**src/rtl/axi_lite_ctrl_regs.sv**
```systemverilog
// AXI4-Lite control/status register block for the TPC grid.
// Holds the per-TPC enable mask, pulses TPC start, tracks per-TPC completion
// and raises a level completion interrupt.
module axi_lite_ctrl_regs #(
  parameter int          NUM_TPC = 4,
  parameter int          ADDR_W  = 12,
  parameter logic [31:0] VERSION = 32'h0001_0000
) (
  input  logic               clk,
  input  logic               rst,
  input  logic [ADDR_W-1:0]  s_axi_ctrl_awaddr,
  input  logic               s_axi_ctrl_awvalid,
  output logic               s_axi_ctrl_awready,
  input  logic [31:0]        s_axi_ctrl_wdata,
  input  logic [3:0]         s_axi_ctrl_wstrb,
  input  logic               s_axi_ctrl_wvalid,
  output logic               s_axi_ctrl_wready,
  output logic [1:0]         s_axi_ctrl_bresp,
  output logic               s_axi_ctrl_bvalid,
  input  logic               s_axi_ctrl_bready,
  input  logic [ADDR_W-1:0]  s_axi_ctrl_araddr,
  input  logic               s_axi_ctrl_arvalid,
  output logic               s_axi_ctrl_arready,
  output logic [31:0]        s_axi_ctrl_rdata,
  output logic [1:0]         s_axi_ctrl_rresp,
  output logic               s_axi_ctrl_rvalid,
  input  logic               s_axi_ctrl_rready,
  output logic [NUM_TPC-1:0] tpc_enable,
  output logic [NUM_TPC-1:0] tpc_start,
  input  logic [NUM_TPC-1:0] tpc_busy,
  input  logic [NUM_TPC-1:0] tpc_done,
  output logic               irq
);

  localparam int AW = ADDR_W - 2;
  localparam logic [AW-1:0] W_CTRL     = AW'(0);
  localparam logic [AW-1:0] W_STATUS   = AW'(1);
  localparam logic [AW-1:0] W_IRQ_PEND = AW'(2);
  localparam logic [AW-1:0] W_IRQ_EN   = AW'(3);
  localparam logic [AW-1:0] W_VERSION  = AW'(4);
  localparam logic [1:0]    RESP_OKAY   = 2'b00;
  localparam logic [1:0]    RESP_SLVERR = 2'b10;

  logic              aw_held;
  logic [ADDR_W-1:0] aw_addr_q;
  logic              w_held;
  logic [31:0]       w_data_q;
  logic [3:0]        w_strb_q;
  logic              bvalid_q;
  logic [1:0]        bresp_q;
  logic              rvalid_q;
  logic [31:0]       rdata_q;
  logic [1:0]        rresp_q;

  logic [NUM_TPC-1:0] enable_q;
  logic [NUM_TPC-1:0] start_q;
  logic [NUM_TPC-1:0] done_q;
  logic               run_q;
  logic               pend_q;
  logic               irq_en_q;

  logic              aw_fire, w_fire, ar_fire, commit;
  logic [ADDR_W-1:0] wr_addr;
  logic [31:0]       wr_data;
  logic [3:0]        wr_strb;
  logic [AW-1:0]     wr_word, rd_word;
  logic              wr_ok, wr_ctrl, start_go, pend_clr, done_all;
  logic [NUM_TPC-1:0] new_en;
  logic [31:0]       rd_val;
  logic [1:0]        rd_resp;
  logic              unused_bits;

  // Channel readiness: held low during reset and while a slot or response is occupied.
  always_comb begin
    s_axi_ctrl_awready = ~rst & ~aw_held & ~bvalid_q;
    s_axi_ctrl_wready  = ~rst & ~w_held & ~bvalid_q;
    s_axi_ctrl_arready = ~rst & ~rvalid_q;
  end

  // Write-side decode: merge latched and arriving AW/W, compute register side effects.
  always_comb begin
    aw_fire  = s_axi_ctrl_awvalid & s_axi_ctrl_awready;
    w_fire   = s_axi_ctrl_wvalid & s_axi_ctrl_wready;
    ar_fire  = s_axi_ctrl_arvalid & s_axi_ctrl_arready;
    commit   = (aw_held | aw_fire) & (w_held | w_fire);
    wr_addr  = aw_held ? aw_addr_q : s_axi_ctrl_awaddr;
    wr_data  = w_held ? w_data_q : s_axi_ctrl_wdata;
    wr_strb  = w_held ? w_strb_q : s_axi_ctrl_wstrb;
    wr_word  = wr_addr[ADDR_W-1:2];
    wr_ok    = (wr_word == W_CTRL) || (wr_word == W_STATUS) || (wr_word == W_IRQ_PEND) ||
               (wr_word == W_IRQ_EN) || (wr_word == W_VERSION);
    wr_ctrl  = commit & (wr_word == W_CTRL);
    new_en   = (wr_ctrl & wr_strb[1]) ? wr_data[8 +: NUM_TPC] : enable_q;
    start_go = wr_ctrl & wr_strb[0] & wr_data[0] & (|new_en);
    pend_clr = commit & (wr_word == W_IRQ_PEND) & wr_strb[0] & wr_data[0];
    done_all = run_q & ((done_q & enable_q) == enable_q);
  end

  // Read mux over the current (pre-write) register state.
  always_comb begin
    rd_word = s_axi_ctrl_araddr[ADDR_W-1:2];
    rd_val  = '0;
    rd_resp = RESP_OKAY;
    case (rd_word)
      W_CTRL:     rd_val[8 +: NUM_TPC] = enable_q;
      W_STATUS: begin
        rd_val[0 +: NUM_TPC] = tpc_busy;
        rd_val[8 +: NUM_TPC] = done_q;
        rd_val[16]           = run_q;
      end
      W_IRQ_PEND: rd_val[0] = pend_q;
      W_IRQ_EN:   rd_val[0] = irq_en_q;
      W_VERSION:  rd_val    = VERSION;
      default:    rd_resp   = RESP_SLVERR;
    endcase
  end

  // Write channel: one-entry AW/W latches and the B response.
  always_ff @(posedge clk or posedge rst) begin
    if (rst) begin
      aw_held   <= 1'b0;
      aw_addr_q <= '0;
      w_held    <= 1'b0;
      w_data_q  <= '0;
      w_strb_q  <= '0;
      bvalid_q  <= 1'b0;
      bresp_q   <= RESP_OKAY;
    end else begin
      if (commit) begin
        aw_held  <= 1'b0;
        w_held   <= 1'b0;
        bvalid_q <= 1'b1;
        bresp_q  <= wr_ok ? RESP_OKAY : RESP_SLVERR;
      end else begin
        if (aw_fire) begin
          aw_held   <= 1'b1;
          aw_addr_q <= s_axi_ctrl_awaddr;
        end
        if (w_fire) begin
          w_held   <= 1'b1;
          w_data_q <= s_axi_ctrl_wdata;
          w_strb_q <= s_axi_ctrl_wstrb;
        end
        if (bvalid_q && s_axi_ctrl_bready) bvalid_q <= 1'b0;
      end
    end
  end

  // Read channel: registered data/response held until rready.
  always_ff @(posedge clk or posedge rst) begin
    if (rst) begin
      rvalid_q <= 1'b0;
      rdata_q  <= '0;
      rresp_q  <= RESP_OKAY;
    end else if (ar_fire) begin
      rvalid_q <= 1'b1;
      rdata_q  <= rd_val;
      rresp_q  <= rd_resp;
    end else if (rvalid_q && s_axi_ctrl_rready) begin
      rvalid_q <= 1'b0;
    end
  end

  // Control state: enable mask, start pulse, sticky done, run tracking, interrupt.
  // A done pulse is OR-ed in after the start clear so set wins on the same bit;
  // likewise the pending set takes priority over a same-cycle W1C.
  always_ff @(posedge clk or posedge rst) begin
    if (rst) begin
      enable_q <= '0;
      start_q  <= '0;
      done_q   <= '0;
      run_q    <= 1'b0;
      pend_q   <= 1'b0;
      irq_en_q <= 1'b0;
    end else begin
      enable_q <= new_en;
      start_q  <= start_go ? new_en : '0;
      done_q   <= (done_q & ~(start_go ? new_en : '0)) | tpc_done;
      if (start_go)      run_q <= 1'b1;
      else if (done_all) run_q <= 1'b0;
      if (done_all)      pend_q <= 1'b1;
      else if (pend_clr) pend_q <= 1'b0;
      if (commit && (wr_word == W_IRQ_EN) && wr_strb[0]) irq_en_q <= wr_data[0];
    end
  end

  assign s_axi_ctrl_bvalid = bvalid_q;
  assign s_axi_ctrl_bresp  = bresp_q;
  assign s_axi_ctrl_rvalid = rvalid_q;
  assign s_axi_ctrl_rdata  = rdata_q;
  assign s_axi_ctrl_rresp  = rresp_q;
  assign tpc_enable        = enable_q;
  assign tpc_start         = start_q;
  assign irq               = pend_q & irq_en_q;
  assign unused_bits       = ^{wr_data, wr_strb, wr_addr[1:0], s_axi_ctrl_araddr[1:0]};

endmodule

```
**config.mk**
```make
export PLATFORM = asap7
export DESIGN_NAME = axi_lite_ctrl_regs
export DESIGN_NICKNAME = d
export VERILOG_FILES = /design/src/rtl/axi_lite_ctrl_regs.sv
export SDC_FILE = /design/constraint.sdc
export NUM_CORES = 1
export LEC_CHECK = 0
export BUFFER_PORTS_ARGS = -buffer_cell BUFx2_ASAP7_75t_R
export CAP_MARGIN = 5
export CORE_MARGIN = 2
export CORE_UTILIZATION = 50
export CORNER = TC
export DETAILED_ROUTE_END_ITERATION = 10
export GPL_TIMING_DRIVEN = 1
export PLACE_DENSITY = 0.83
export SKIP_CTS_REPAIR_TIMING = 1
export SYNTH_ARGS = -nofsm -noshare
export SYNTH_HDL_FRONTEND = slang
export SYNTH_SLANG_ARGS = --single-unit
```
**constraint.sdc**
```tcl
# times in ps, capacitances in fF
create_clock -name clk -period 380 [get_ports clk]
set_input_delay 19 -clock clk [delete_from_list [all_inputs] [get_ports clk]]
set_output_delay 19 -clock clk [all_outputs]
set_load 1 [all_outputs]
```
==> impl_metrics.py, run 1 <==
metrics = {
    "status": {
        "status": "finished clean",
    },
    "clocking": {
        "path_clk_slew_ps": 43,
        "cts_tree": "done",
        "cts_sinks": 47,
        "clock_path_buffers": 2,
        "cts_buffers": 5,
        "cts_htree_levels": 2,
        "cts-root-buf": "BUFx2",
        "clkLatencyLatePin_ps": 56,
    },
    "setup_path": {
        "worst-setup-path-type": "register to register",
        "max_stage_delay_ps": 86,
        "crit_required_ps": 417,
        "crit_arrival_ps": 365,
        "cp_max_fo": 10,
        "cpMostUsedCell": "OR4x1",
        "worstPathBufferInverterCount": 1,
        "worst_setup_path_end_kind": "register",
        "cp-start-kind": "register",
        "path_delay_family": "simple AND/OR/NAND/NOR gates",
        "cpMaxStageDelayCell": "DFFASRHQNx1",
        "crit_path_cell_trace": "INVx2, OR4x1, AO22x2, OR4x1, OA21x2, AND4x1, OAI22x1",
    },
    "cells_and_area": {
        "mostFrequentLayoutCells": "128 x BUFx2, 47 x DFFASRHQNx1, 47 x TIEHIx1",
        "drive_gt1_share_pct": 41.9,
        "antennaDiodeCount": 0,
        "filler_cell_count": 384,
        "syn_to_final_growth_pct": 31.8,
        "fin_nets": 520,
        "mostFrequentLayoutCell": "BUFx2",
    },
    "logic_synthesis": {
        "synthCells": 277,
        "synth_seq_cells": 47,
        "syn_area_sq_um": 38.1,
        "seq_area_frac_synth_pct": 46.7,
        "yosysWarningCount": 1,
        "synthFlopType": "DFFASRHQNx1",
        "ys_types": 33,
        "avgSynthCellArea_sq_um": 0.138,
        "ys_async_sr_fraction_pct": 100,
    },
    "floorplan": {
        "dieWidth_microns": 12.7,
        "coreArea_sq_um": 72.3,
        "start_util_pct": 52.7,
        "io_pins": 125,
        "die_height_microns": 12.7,
        "die_area_sq_um": 162,
        "rows": 31,
    },
    "global_routing": {
        "grt_pass1_vias": 2509,
        "grt_max_degree": 49,
        "grt_usage_pct": 5.98,
        "overflow": 0,
        "grt_first_pass_wirelength_mm": 1.28,
    },
    "routing": {
        "drc": 0,
        "post_drt_wl_per_cell_microns": 1.69,
        "num_vias": 3017,
        "drt-initial-drc-count": 114,
        "antenna_left": 0,
        "via_per_inst": 5.94,
        "dr.pass1.iters": 4,
        "drt_wl_total_microns": 856,
    },
    "placed_design": {
        "place_hpwl_microns": 668,
        "portBuffers": 66,
        "gp_congestion": 0.559,
    },
    "power": {
        "ir_drop_uv": 2360,
        "report.power.total_mw": 0.467,
        "power_density_mw_per_mm2": 9290,
        "p_leak_nw": 34.1,
    },
    "timing": {
        "rsz0062_at_grt": "no",
        "worstMarginPinSlew_ps": 152,
        "fin_setup_tns_ps": 0,
        "max_freq_ghz": 3.05,
        "fin_skew_ps": 6.34,
        "period_minus_slack_ps": 328,
        "finalHoldViolCount": 0,
        "maxSlewViolCount": 0,
        "fin_crit_sh_pct": 86.2,
        "slew_headroom_pct": 52.5,
        "setup_violations": 0,
    },
    "run": {
        "cap_violations": 0,
    },
    "hold_path": {
        "hold_class": "primary input to register",
    },
}
cell usage after synthesis (2+ instances only):
cell | instances | area share, %
AND2x2 | 4 | 0.92
AND3x1 | 5 | 1.1
AND4x1 | 2 | 0.54
AO21x1 | 7 | 1.6
AOI21x1 | 7 | 2.1
BUFx2 | 29 | 5.5
BUFx3 | 2 | 0.46
DFFASRHQNx1 | 47 | 47
INVx1 | 44 | 5.0
INVx2 | 2 | 0.31
NAND2x1 | 29 | 6.7
NOR2x1 | 3 | 0.69
NOR2x2 | 4 | 1.5
OA211x2 | 7 | 2.1
OA21x2 | 24 | 6.4
OA31x2 | 2 | 1.1
OAI21x1 | 13 | 4.0
OAI22x1 | 4 | 1.5
OR2x2 | 8 | 1.8
OR3x1 | 9 | 2.1
OR4x1 | 13 | 3.5
stage by stage:
| step | std cells | area [sq um] | worst slack (ps) | hold WS (ps) | utilization [%] |
|---|---|---|---|---|---|
| after floorplan | 347 | 41.2 | 47.7 | 15.8 | - |
| after global placement | 444 | 45.5 | 64.1 | 32.0 | 62.9 |
| after detailed placement | 444 | 45.5 | 62.4 | 32.6 | 62.9 |
| after CTS | 452 | 46.2 | 55.4 | -38.0 | 63.9 |
| after global routing | 508 | 50.3 | 45.6 | 0.297 | 69.5 |
| final | 508 | 50.3 | 52.4 | 1.90 | 69.5 |
path summary, 6_finish.rpt:
check	depth (start not counted)	start	slack, ps	end
max	7	aw_held	52	run_q
min	4	s_axi_ctrl_araddr[4]	2	s_axi_ctrl_rdata[0]
max reg2reg	7	aw_held	52	run_q
min reg2reg	1	s_axi_ctrl_rdata[0]	54	s_axi_ctrl_rdata[0]
max in group asynchronous	4	rst	297	aw_addr_q[6]
min in group asynchronous	4	rst	30	s_axi_ctrl_rdata[10]
registers in the layout, summed over array words and instances, names as in the netlist:
signal and count:
aw_addr_q 10, aw_held 1, done_q 4, irq_en_q 1, pend_q 1, run_q 1, s_axi_ctrl_bresp 1, s_axi_ctrl_bvalid 1
s_axi_ctrl_rdata 9, s_axi_ctrl_rresp 1, s_axi_ctrl_rvalid 1, tpc_enable 4, tpc_start 4, w_data_q 5, w_held 1, w_strb_q 2
power by group:
group	internal, mW	leakage, nW	switching, mW	total, mW
registers	0.172	8.23	0.0317	0.204
clock network	0.0283	0.819	0.0471	0.0755
logic	0.0961	25.1	0.0912	0.187
routing by layer:
metal | routed length [microns] | up-vias | GRT usage [%]
M1 | - | 1150 | -
M2 | 297 | 1606 | 12.8
M3 | 416 | 217 | 11.5
M4 | 108 | 44 | 3.28
M5 | 33 | 0 | 1.74
M6 | 0 | 0 | 0
M7 | 0 | - | 0
final cells by class:
cell class              instances  area [sq um]  share of cell area (%)
multi-input cells             149          15.6                    31.1
flip-flops and latches         47          17.8                    35.4
tie cells                      72          3.15                    6.26
inverters                      46          2.06                    4.09
repair buffers                124          9.07                    18.0
clock buffers                   7         0.642                    1.28
clock inverters                 1        0.0875                   0.174
well taps                      62          1.81                    3.60
cells by family (layout without fill, tap and decap cells):
family | after synthesis | after routing | synth area share [%]
AOI/OAI and AO/OA | 68 | 68 | 20.6
buffers and inverters | 79 | 178 | 12.0
DFF | 47 | 47 | 46.7
other | 2 | 72 | 0.229
and+or+nand+nor | 81 | 81 | 20.4
worst register-to-register path, stage delays in order, from the launching register on:
cell and delay [ps]:
DFFASRHQNx1 86, INVx2 34, OR4x1 45, AO22x2 41
OR4x1 43, OA21x2 25, AND4x1 22, OAI22x1 14
(Power assumes the default switching activity.)
==> inputs of run 2 (changes only) <==
ABC_AREA = 1   (was unset)
CORE_UTILIZATION = 51   (was 50)
PLACE_DENSITY = 0.84   (was 0.83)
clock period = 305 ps   (was 380 ps; I/O delays follow)
==> run 2 against run 1 <==
Synthesized cell count rose by 11%. The flow now finishes with violations (negative setup slack). Combinational power rose by 51%. First-iteration DRC count down 75%. Fmax rose by 5.5%. Critical path depth rose by 3. Largest power group is now combinational cells. Cell area increased by 10%. Power rose by 33%. Sequential power is 25% higher. Die area up 3.5%.
==> impl_metrics.py, run 2 <==
metrics = {
    "logic_synthesis": {
        "synth.area.top_cells": "DFFASRHQNx1 44%, NAND2x1 7.1%, NOR2x1 7.1%",
        "syn_area_sq_um": 40.9,
        "yosysTopAreaCell": "DFFASRHQNx1",
        "yosysMostFrequentCell": "INVx1",
        "avgSynthCellArea_sq_um": 0.133,
        "synthCells": 308,
        "synthFlopType": "DFFASRHQNx1",
        "yosysWarningCount": 1,
        "ys_types": 29,
        "synth_top_area_share_pct": 43.6,
        "synth_commonest_cells": "51 x INVx1, 47 x DFFASRHQNx1, 33 x NAND2x1, 33 x NOR2x1, 29 x BUFx2",
        "synth_seq_cells": 47,
        "seq_area_frac_synth_pct": 43.6,
        "ys_async_sr_fraction_pct": 100,
    },
    "setup_path": {
        "cp-start-kind": "register",
        "r2r-end": "done_q[0]",
        "worst-setup-path-type": "register to register",
        "max_stage_delay_ps": 79,
        "crit_end": "done_q[0]",
        "crit_start": "aw_held",
        "cp_max_fo": 6,
        "worstRegToRegCells": 10,
        "cpMaxStageDelayCell": "DFFASRHQNx1",
        "crit_path_cell_trace": "BUFx6f, AND2x4, NOR2x2, AND2x4, OAI21x1, NOR2x2, BUFx3, NAND2x2, NOR2x2, OAI21x1",
        "r2r_setup_slack_ps": -5,
        "cpMostUsedCell": "NOR2x2",
        "crit_required_ps": 345,
        "crit_arrival_ps": 350,
        "worst_setup_path_end_kind": "register",
        "rr_startpoint": "aw_held",
    },
    "clocking": {
        "cts-root-buf": "BUFx2",
        "clock_path_buffers": 2,
        "cts_htree_levels": 2,
        "path_clk_slew_ps": 43,
        "cts_buffers": 5,
        "clkLatencyLatePin_ps": 59,
        "cts_sinks": 47,
        "cts_tree": "done",
    },
    "routing": {
        "post_drt_wl_per_cell_microns": 1.61,
        "dr.pass1.iters": 3,
        "routed-wl-m3_microns": 424,
        "drt-initial-drc-count": 29,
        "num_vias": 3184,
        "dr_wl_m4_microns": 111,
        "via_per_inst": 5.66,
        "m2_length_microns": 331,
        "antenna_left": 0,
        "drc": 0,
        "drt_wl_total_microns": 908,
    },
    "timing": {
        "fin_setup_tns_ps": -18.4,
        "period_minus_slack_ps": 310,
        "finalHoldViolCount": 0,
        "whs_ps": 1.15,
        "setup_ws_ps": -5.45,
        "slew_headroom_pct": 55.6,
        "rsz0062_at_grt": "yes",
        "maxSlewViolCount": 0,
        "fin_skew_ps": 6.56,
        "fin_crit_sh_pct": 102,
        "worstMarginPinSlew_ps": 142,
        "max_freq_ghz": 3.22,
        "setup_violations": 5,
    },
    "floorplan": {
        "dieWidth_microns": 13.0,
        "coreArea_sq_um": 76.5,
        "die_area_sq_um": 168,
        "rows": 32,
        "die_height_microns": 13.0,
        "start_util_pct": 53.4,
        "io_pins": 125,
    },
    "global_routing": {
        "grt_first_pass_wirelength_mm": 1.33,
        "grt_max_degree": 22,
        "grt_pass1_vias": 2709,
        "overflow": 0,
        "grt_usage_pct": 6.07,
    },
    "power": {
        "power_density_mw_per_mm2": 11200,
        "ir_drop_uv": 2780,
        "p_leak_nw": 39.3,
    },
    "cells_and_area": {
        "mostFrequentLayoutCells": "136 x BUFx2, 49 x INVx1, 47 x DFFASRHQNx1, 47 x TIEHIx1, 32 x NAND2x1",
        "fin_nets": 573,
        "mostFrequentLayoutCell": "BUFx2",
        "filler_cell_count": 402,
        "top_register": "aw_addr_q",
        "antennaDiodeCount": 0,
        "final_cell_area_sq_um": 55.4,
        "syn_to_final_growth_pct": 35.4,
        "drive_gt1_share_pct": 40.3,
        "largest_reg_flops": 10,
        "final_util_pct": 72.4,
    },
    "hold_path": {
        "holdPathStages": 4,
        "hold_class": "primary input to register",
        "hp-start": "tpc_busy[0]",
    },
    "run": {
        "cap_violations": 0,
    },
    "placed_design": {
        "gp_congestion": 0.514,
        "portBuffers": 66,
        "place_hpwl_microns": 701,
        "dpl_cell_area_sq_um": 49.3,
    },
    "status": {
        "status": "complete, but fails checks",
        "violations": "negative setup slack",
    },
}
-- run 2: cell types whose count changed after synthesis, sizes merged, moves of 7 or more --
cell and change:
OA211 -7, OA21 -7, INV +7, NOR2 +37, OR2 -8, OR4 -10
-- run 2: metrics by stage --
stage / worst slack (ps) / power, mW / cells
global placement: -1.70 / 0.508 / 487
floorplan: 6.23 / 0.465 / 378
finish: -5.45 / 0.621 / 563
detailed placement: -4.66 / 0.513 / 487
global route: -12.3 / 0.646 / 563
CTS: -8.71 / 0.591 / 495
-- run 2: how the worst min path moves through the flow --
| stage | endpoint |
|---|---|
| CTS | s_axi_ctrl_bvalid |
| global placement | s_axi_ctrl_bvalid |
| finish | s_axi_ctrl_rdata[0] |
| floorplan | s_axi_ctrl_bvalid |
| detailed placement | s_axi_ctrl_bvalid |
| global route | s_axi_ctrl_rdata[0] |
-- run 2: kinds of logic (layout without fill, tap and decap cells) --
family,after synthesis,in the layout,share of synthesized area [%]
flip-flops,47,47,43.6
AND/OR/NAND/NOR,109,109,26.7
other,2,72,0.214
AO/OA/AOI/OAI,65,65,17.8
buffers and inverters,85,206,11.8
-- run 2: cell type report --
| type | count | area, sq um | share of cell area, % |
|---|---|---|---|
| Timing Repair Buffer | 145 | 10.9 | 19.7 |
| Tie cell | 72 | 3.15 | 5.69 |
| Clock inverter | 3 | 0.233 | 0.421 |
| Tap cell | 64 | 1.87 | 3.37 |
| Multi-Input combinational cell | 174 | 18.6 | 33.6 |
| Inverter | 53 | 2.42 | 4.37 |
| Sequential cell | 47 | 17.8 | 32.2 |
| Clock buffer | 5 | 0.365 | 0.658 |
-- run 2: where the power goes --
group          internal, mW  switching, mW
Clock                0.0212         0.0609
Combinational         0.138          0.145
Sequential            0.215         0.0401
-- run 2: worst max-delay path, delay by kind of cell (launching register included) --
kind	cells	cell delay [ps]
simple gates	6	130
flops	1	79
buf+inv	2	55
compound gates	2	24
-- run 2: per-layer routing --
metal | GRT usage (%) | up-vias | share of wire, %
M6 | 0 | 0 | 0
M2 | 13.9 | 1681 | 36
M1 | - | 1253 | -
M5 | 2.10 | 0 | 4.5
M4 | 2.71 | 37 | 12
M7 | 0 | - | 0
M3 | 11.2 | 213 | 47
==> inputs of run 3 (changes only) <==
==> constraint.sdc (replaced) <==
# times in ps, capacitances in fF
create_clock -name clk -period 305 [get_ports clk]
set_input_delay 30.5 -clock clk [delete_from_list [all_inputs] [get_ports clk]]
set_output_delay 30.5 -clock clk [all_outputs]
set_load 1 [all_outputs]
==> run 3 against run 2 <==
The flow still finishes with violations (negative setup slack). Routed wire length shrank 4.4%. Critical path depth is the same. Core utilization shrank 2.5 points. Cell count shrank 5.0%. Worst hold slack gained 1.1 ps. Via count shrank 6.2%. Die area is the same. Critical endpoint is now done_q[3]. Largest cell class unchanged.
==> impl_metrics.py, run 3 (synthesis results as in run 2) <==
metrics = {
    "clocking": {
        "path_clk_slew_ps": 47,
        "cts_htree_levels": 2,
        "cts-root-buf": "BUFx2",
        "clkLatencyLatePin_ps": 60,
        "cts_sinks": 47,
        "cts_buffers": 5,
        "cts_tree": "done",
        "clock_path_buffers": 2,
    },
    "timing": {
        "max_freq_ghz": 3.20,
        "setup_violations": 7,
        "rsz0062_at_grt": "yes",
        "period_minus_slack_ps": 312,
        "worstMarginPinSlew_ps": 143,
        "fin_crit_sh_pct": 102,
        "setup_ws_ps": -7.25,
        "maxSlewViolCount": 0,
        "finalHoldViolCount": 0,
        "fin_setup_tns_ps": -30.8,
        "slew_headroom_pct": 55.4,
        "fin_skew_ps": 7.97,
    },
    "placed_design": {
        "gp_congestion": 0.513,
        "dpl_cell_area_sq_um": 49.3,
        "dp_cells": 487,
        "portBuffers": 66,
        "place_hpwl_microns": 703,
    },
    "routing": {
        "dr_wl_m4_microns": 122,
        "num_vias": 2988,
        "drc": 0,
        "post_drt_wl_per_cell_microns": 1.62,
        "antenna_left": 0,
        "via_per_inst": 5.59,
        "drt-initial-drc-count": 39,
        "dr.pass1.iters": 2,
        "routed-wl-m3_microns": 397,
        "m2_length_microns": 307,
        "drt_wl_total_microns": 868,
    },
    "power": {
        "ir_drop_uv": 3140,
        "report.power.total_mw": 0.619,
        "p_leak_nw": 37.5,
        "power_density_mw_per_mm2": 11600,
    },
    "global_routing": {
        "grt_first_pass_wirelength_mm": 1.31,
        "grt_usage_pct": 6.03,
        "grt_pass1_vias": 2680,
        "grt_max_degree": 22,
        "overflow": 0,
    },
    "cells_and_area": {
        "drive_gt1_share_pct": 36.9,
        "mostFrequentLayoutCells": "105 x BUFx2, 49 x INVx1, 47 x DFFASRHQNx1, 47 x TIEHIx1, 32 x NAND2x1",
        "filler_cell_count": 412,
        "syn_to_final_growth_pct": 30.7,
        "fin_nets": 545,
        "mostFrequentLayoutCell": "BUFx2",
        "antennaDiodeCount": 0,
        "multi_input_area_sq_um": 18.6,
        "top_register": "aw_addr_q",
        "final_util_pct": 69.8,
        "final-seq-area_sq_um": 17.8,
        "fin_cells": 535,
        "largest_reg_flops": 10,
        "final_cell_area_sq_um": 53.4,
    },
    "floorplan": {
        "coreArea_sq_um": 76.5,
        "die_height_microns": 13.0,
        "rows": 32,
        "start_util_pct": 53.4,
        "io_pins": 125,
        "dieWidth_microns": 13.0,
        "die_area_sq_um": 168,
    },
    "setup_path": {
        "worst_setup_path_end_kind": "register",
        "cp_max_fo": 6,
        "cp-start-kind": "register",
        "crit_required_ps": 344,
        "worst-setup-path-type": "register to register",
        "crit_arrival_ps": 352,
    },
    "status": {
        "status": "complete, but fails checks",
        "violations": "negative setup slack",
    },
    "run": {
        "cap_violations": 0,
    },
    "hold_path": {
        "hold_class": "primary input to asynchronous set/reset pin",
    },
}
run 3: per-layer routing:
layer / up-vias / share of wire (%) / track usage [%]
M1: 1197 / - / -
M2: 1554 / 35 / 13.5
M3: 192 / 46 / 10.9
M4: 41 / 14 / 2.93
M5: 4 / 4.6 / 2.39
M6: 0 / 0 / 0
M7: - / 0 / 0
run 3: through the flow:
stage          setup slack, ps  hold WS (ps)
2_1_floorplan             6.23          27.3
3_3_place_gp             -1.59          43.5
3_5_place_dp             -3.36          43.7
4_1_cts                  -7.82         -30.4
5_1_grt                  -17.7        0.0546
6_report                 -7.25          2.25
run 3: worst paths after layout:
| kind | from | endpoint | slack, ps | cells past startpoint |
|---|---|---|---|---|
| max | aw_held | done_q[3] | -7 | 10 |
| min | rst | s_axi_ctrl_bvalid | 2 | 3 |
| max reg2reg | aw_held | done_q[3] | -7 | 10 |
| min reg2reg | s_axi_ctrl_rdata[8] | s_axi_ctrl_rdata[8] | 57 | 1 |
| max in group asynchronous | rst | pend_q | 222 | 4 |
| min in group clk | tpc_busy[2] | s_axi_ctrl_rdata[2] | 2 | 3 |
run 3: final cells by class:
class	instances	area share [%]
repair buffers	117	16.6
clock buffers	5	0.682
inverters	53	4.53
flip-flops and latches	47	33.3
multi-input cells	174	34.9
clock inverters	3	0.546
tie cells	72	5.89
well taps	64	3.49
run 3: worst max-delay path: stages (launching register included):
cell,delay [ps]
DFFASRHQNx1,80
BUFx6f,30
AND2x4,22
NOR2x2,14
AND2x2,25
OAI21x1,10
NOR2x2,22
BUFx3,25
NAND2x2,29
NOR2x2,18
OAI21x1,14
run 3: where the power goes:
part | switching (mW) | internal (mW) | total (mW)
combinational | 0.143 | 0.133 | 0.275
sequential | 0.0401 | 0.215 | 0.255
clock | 0.0651 | 0.0229 | 0.0880
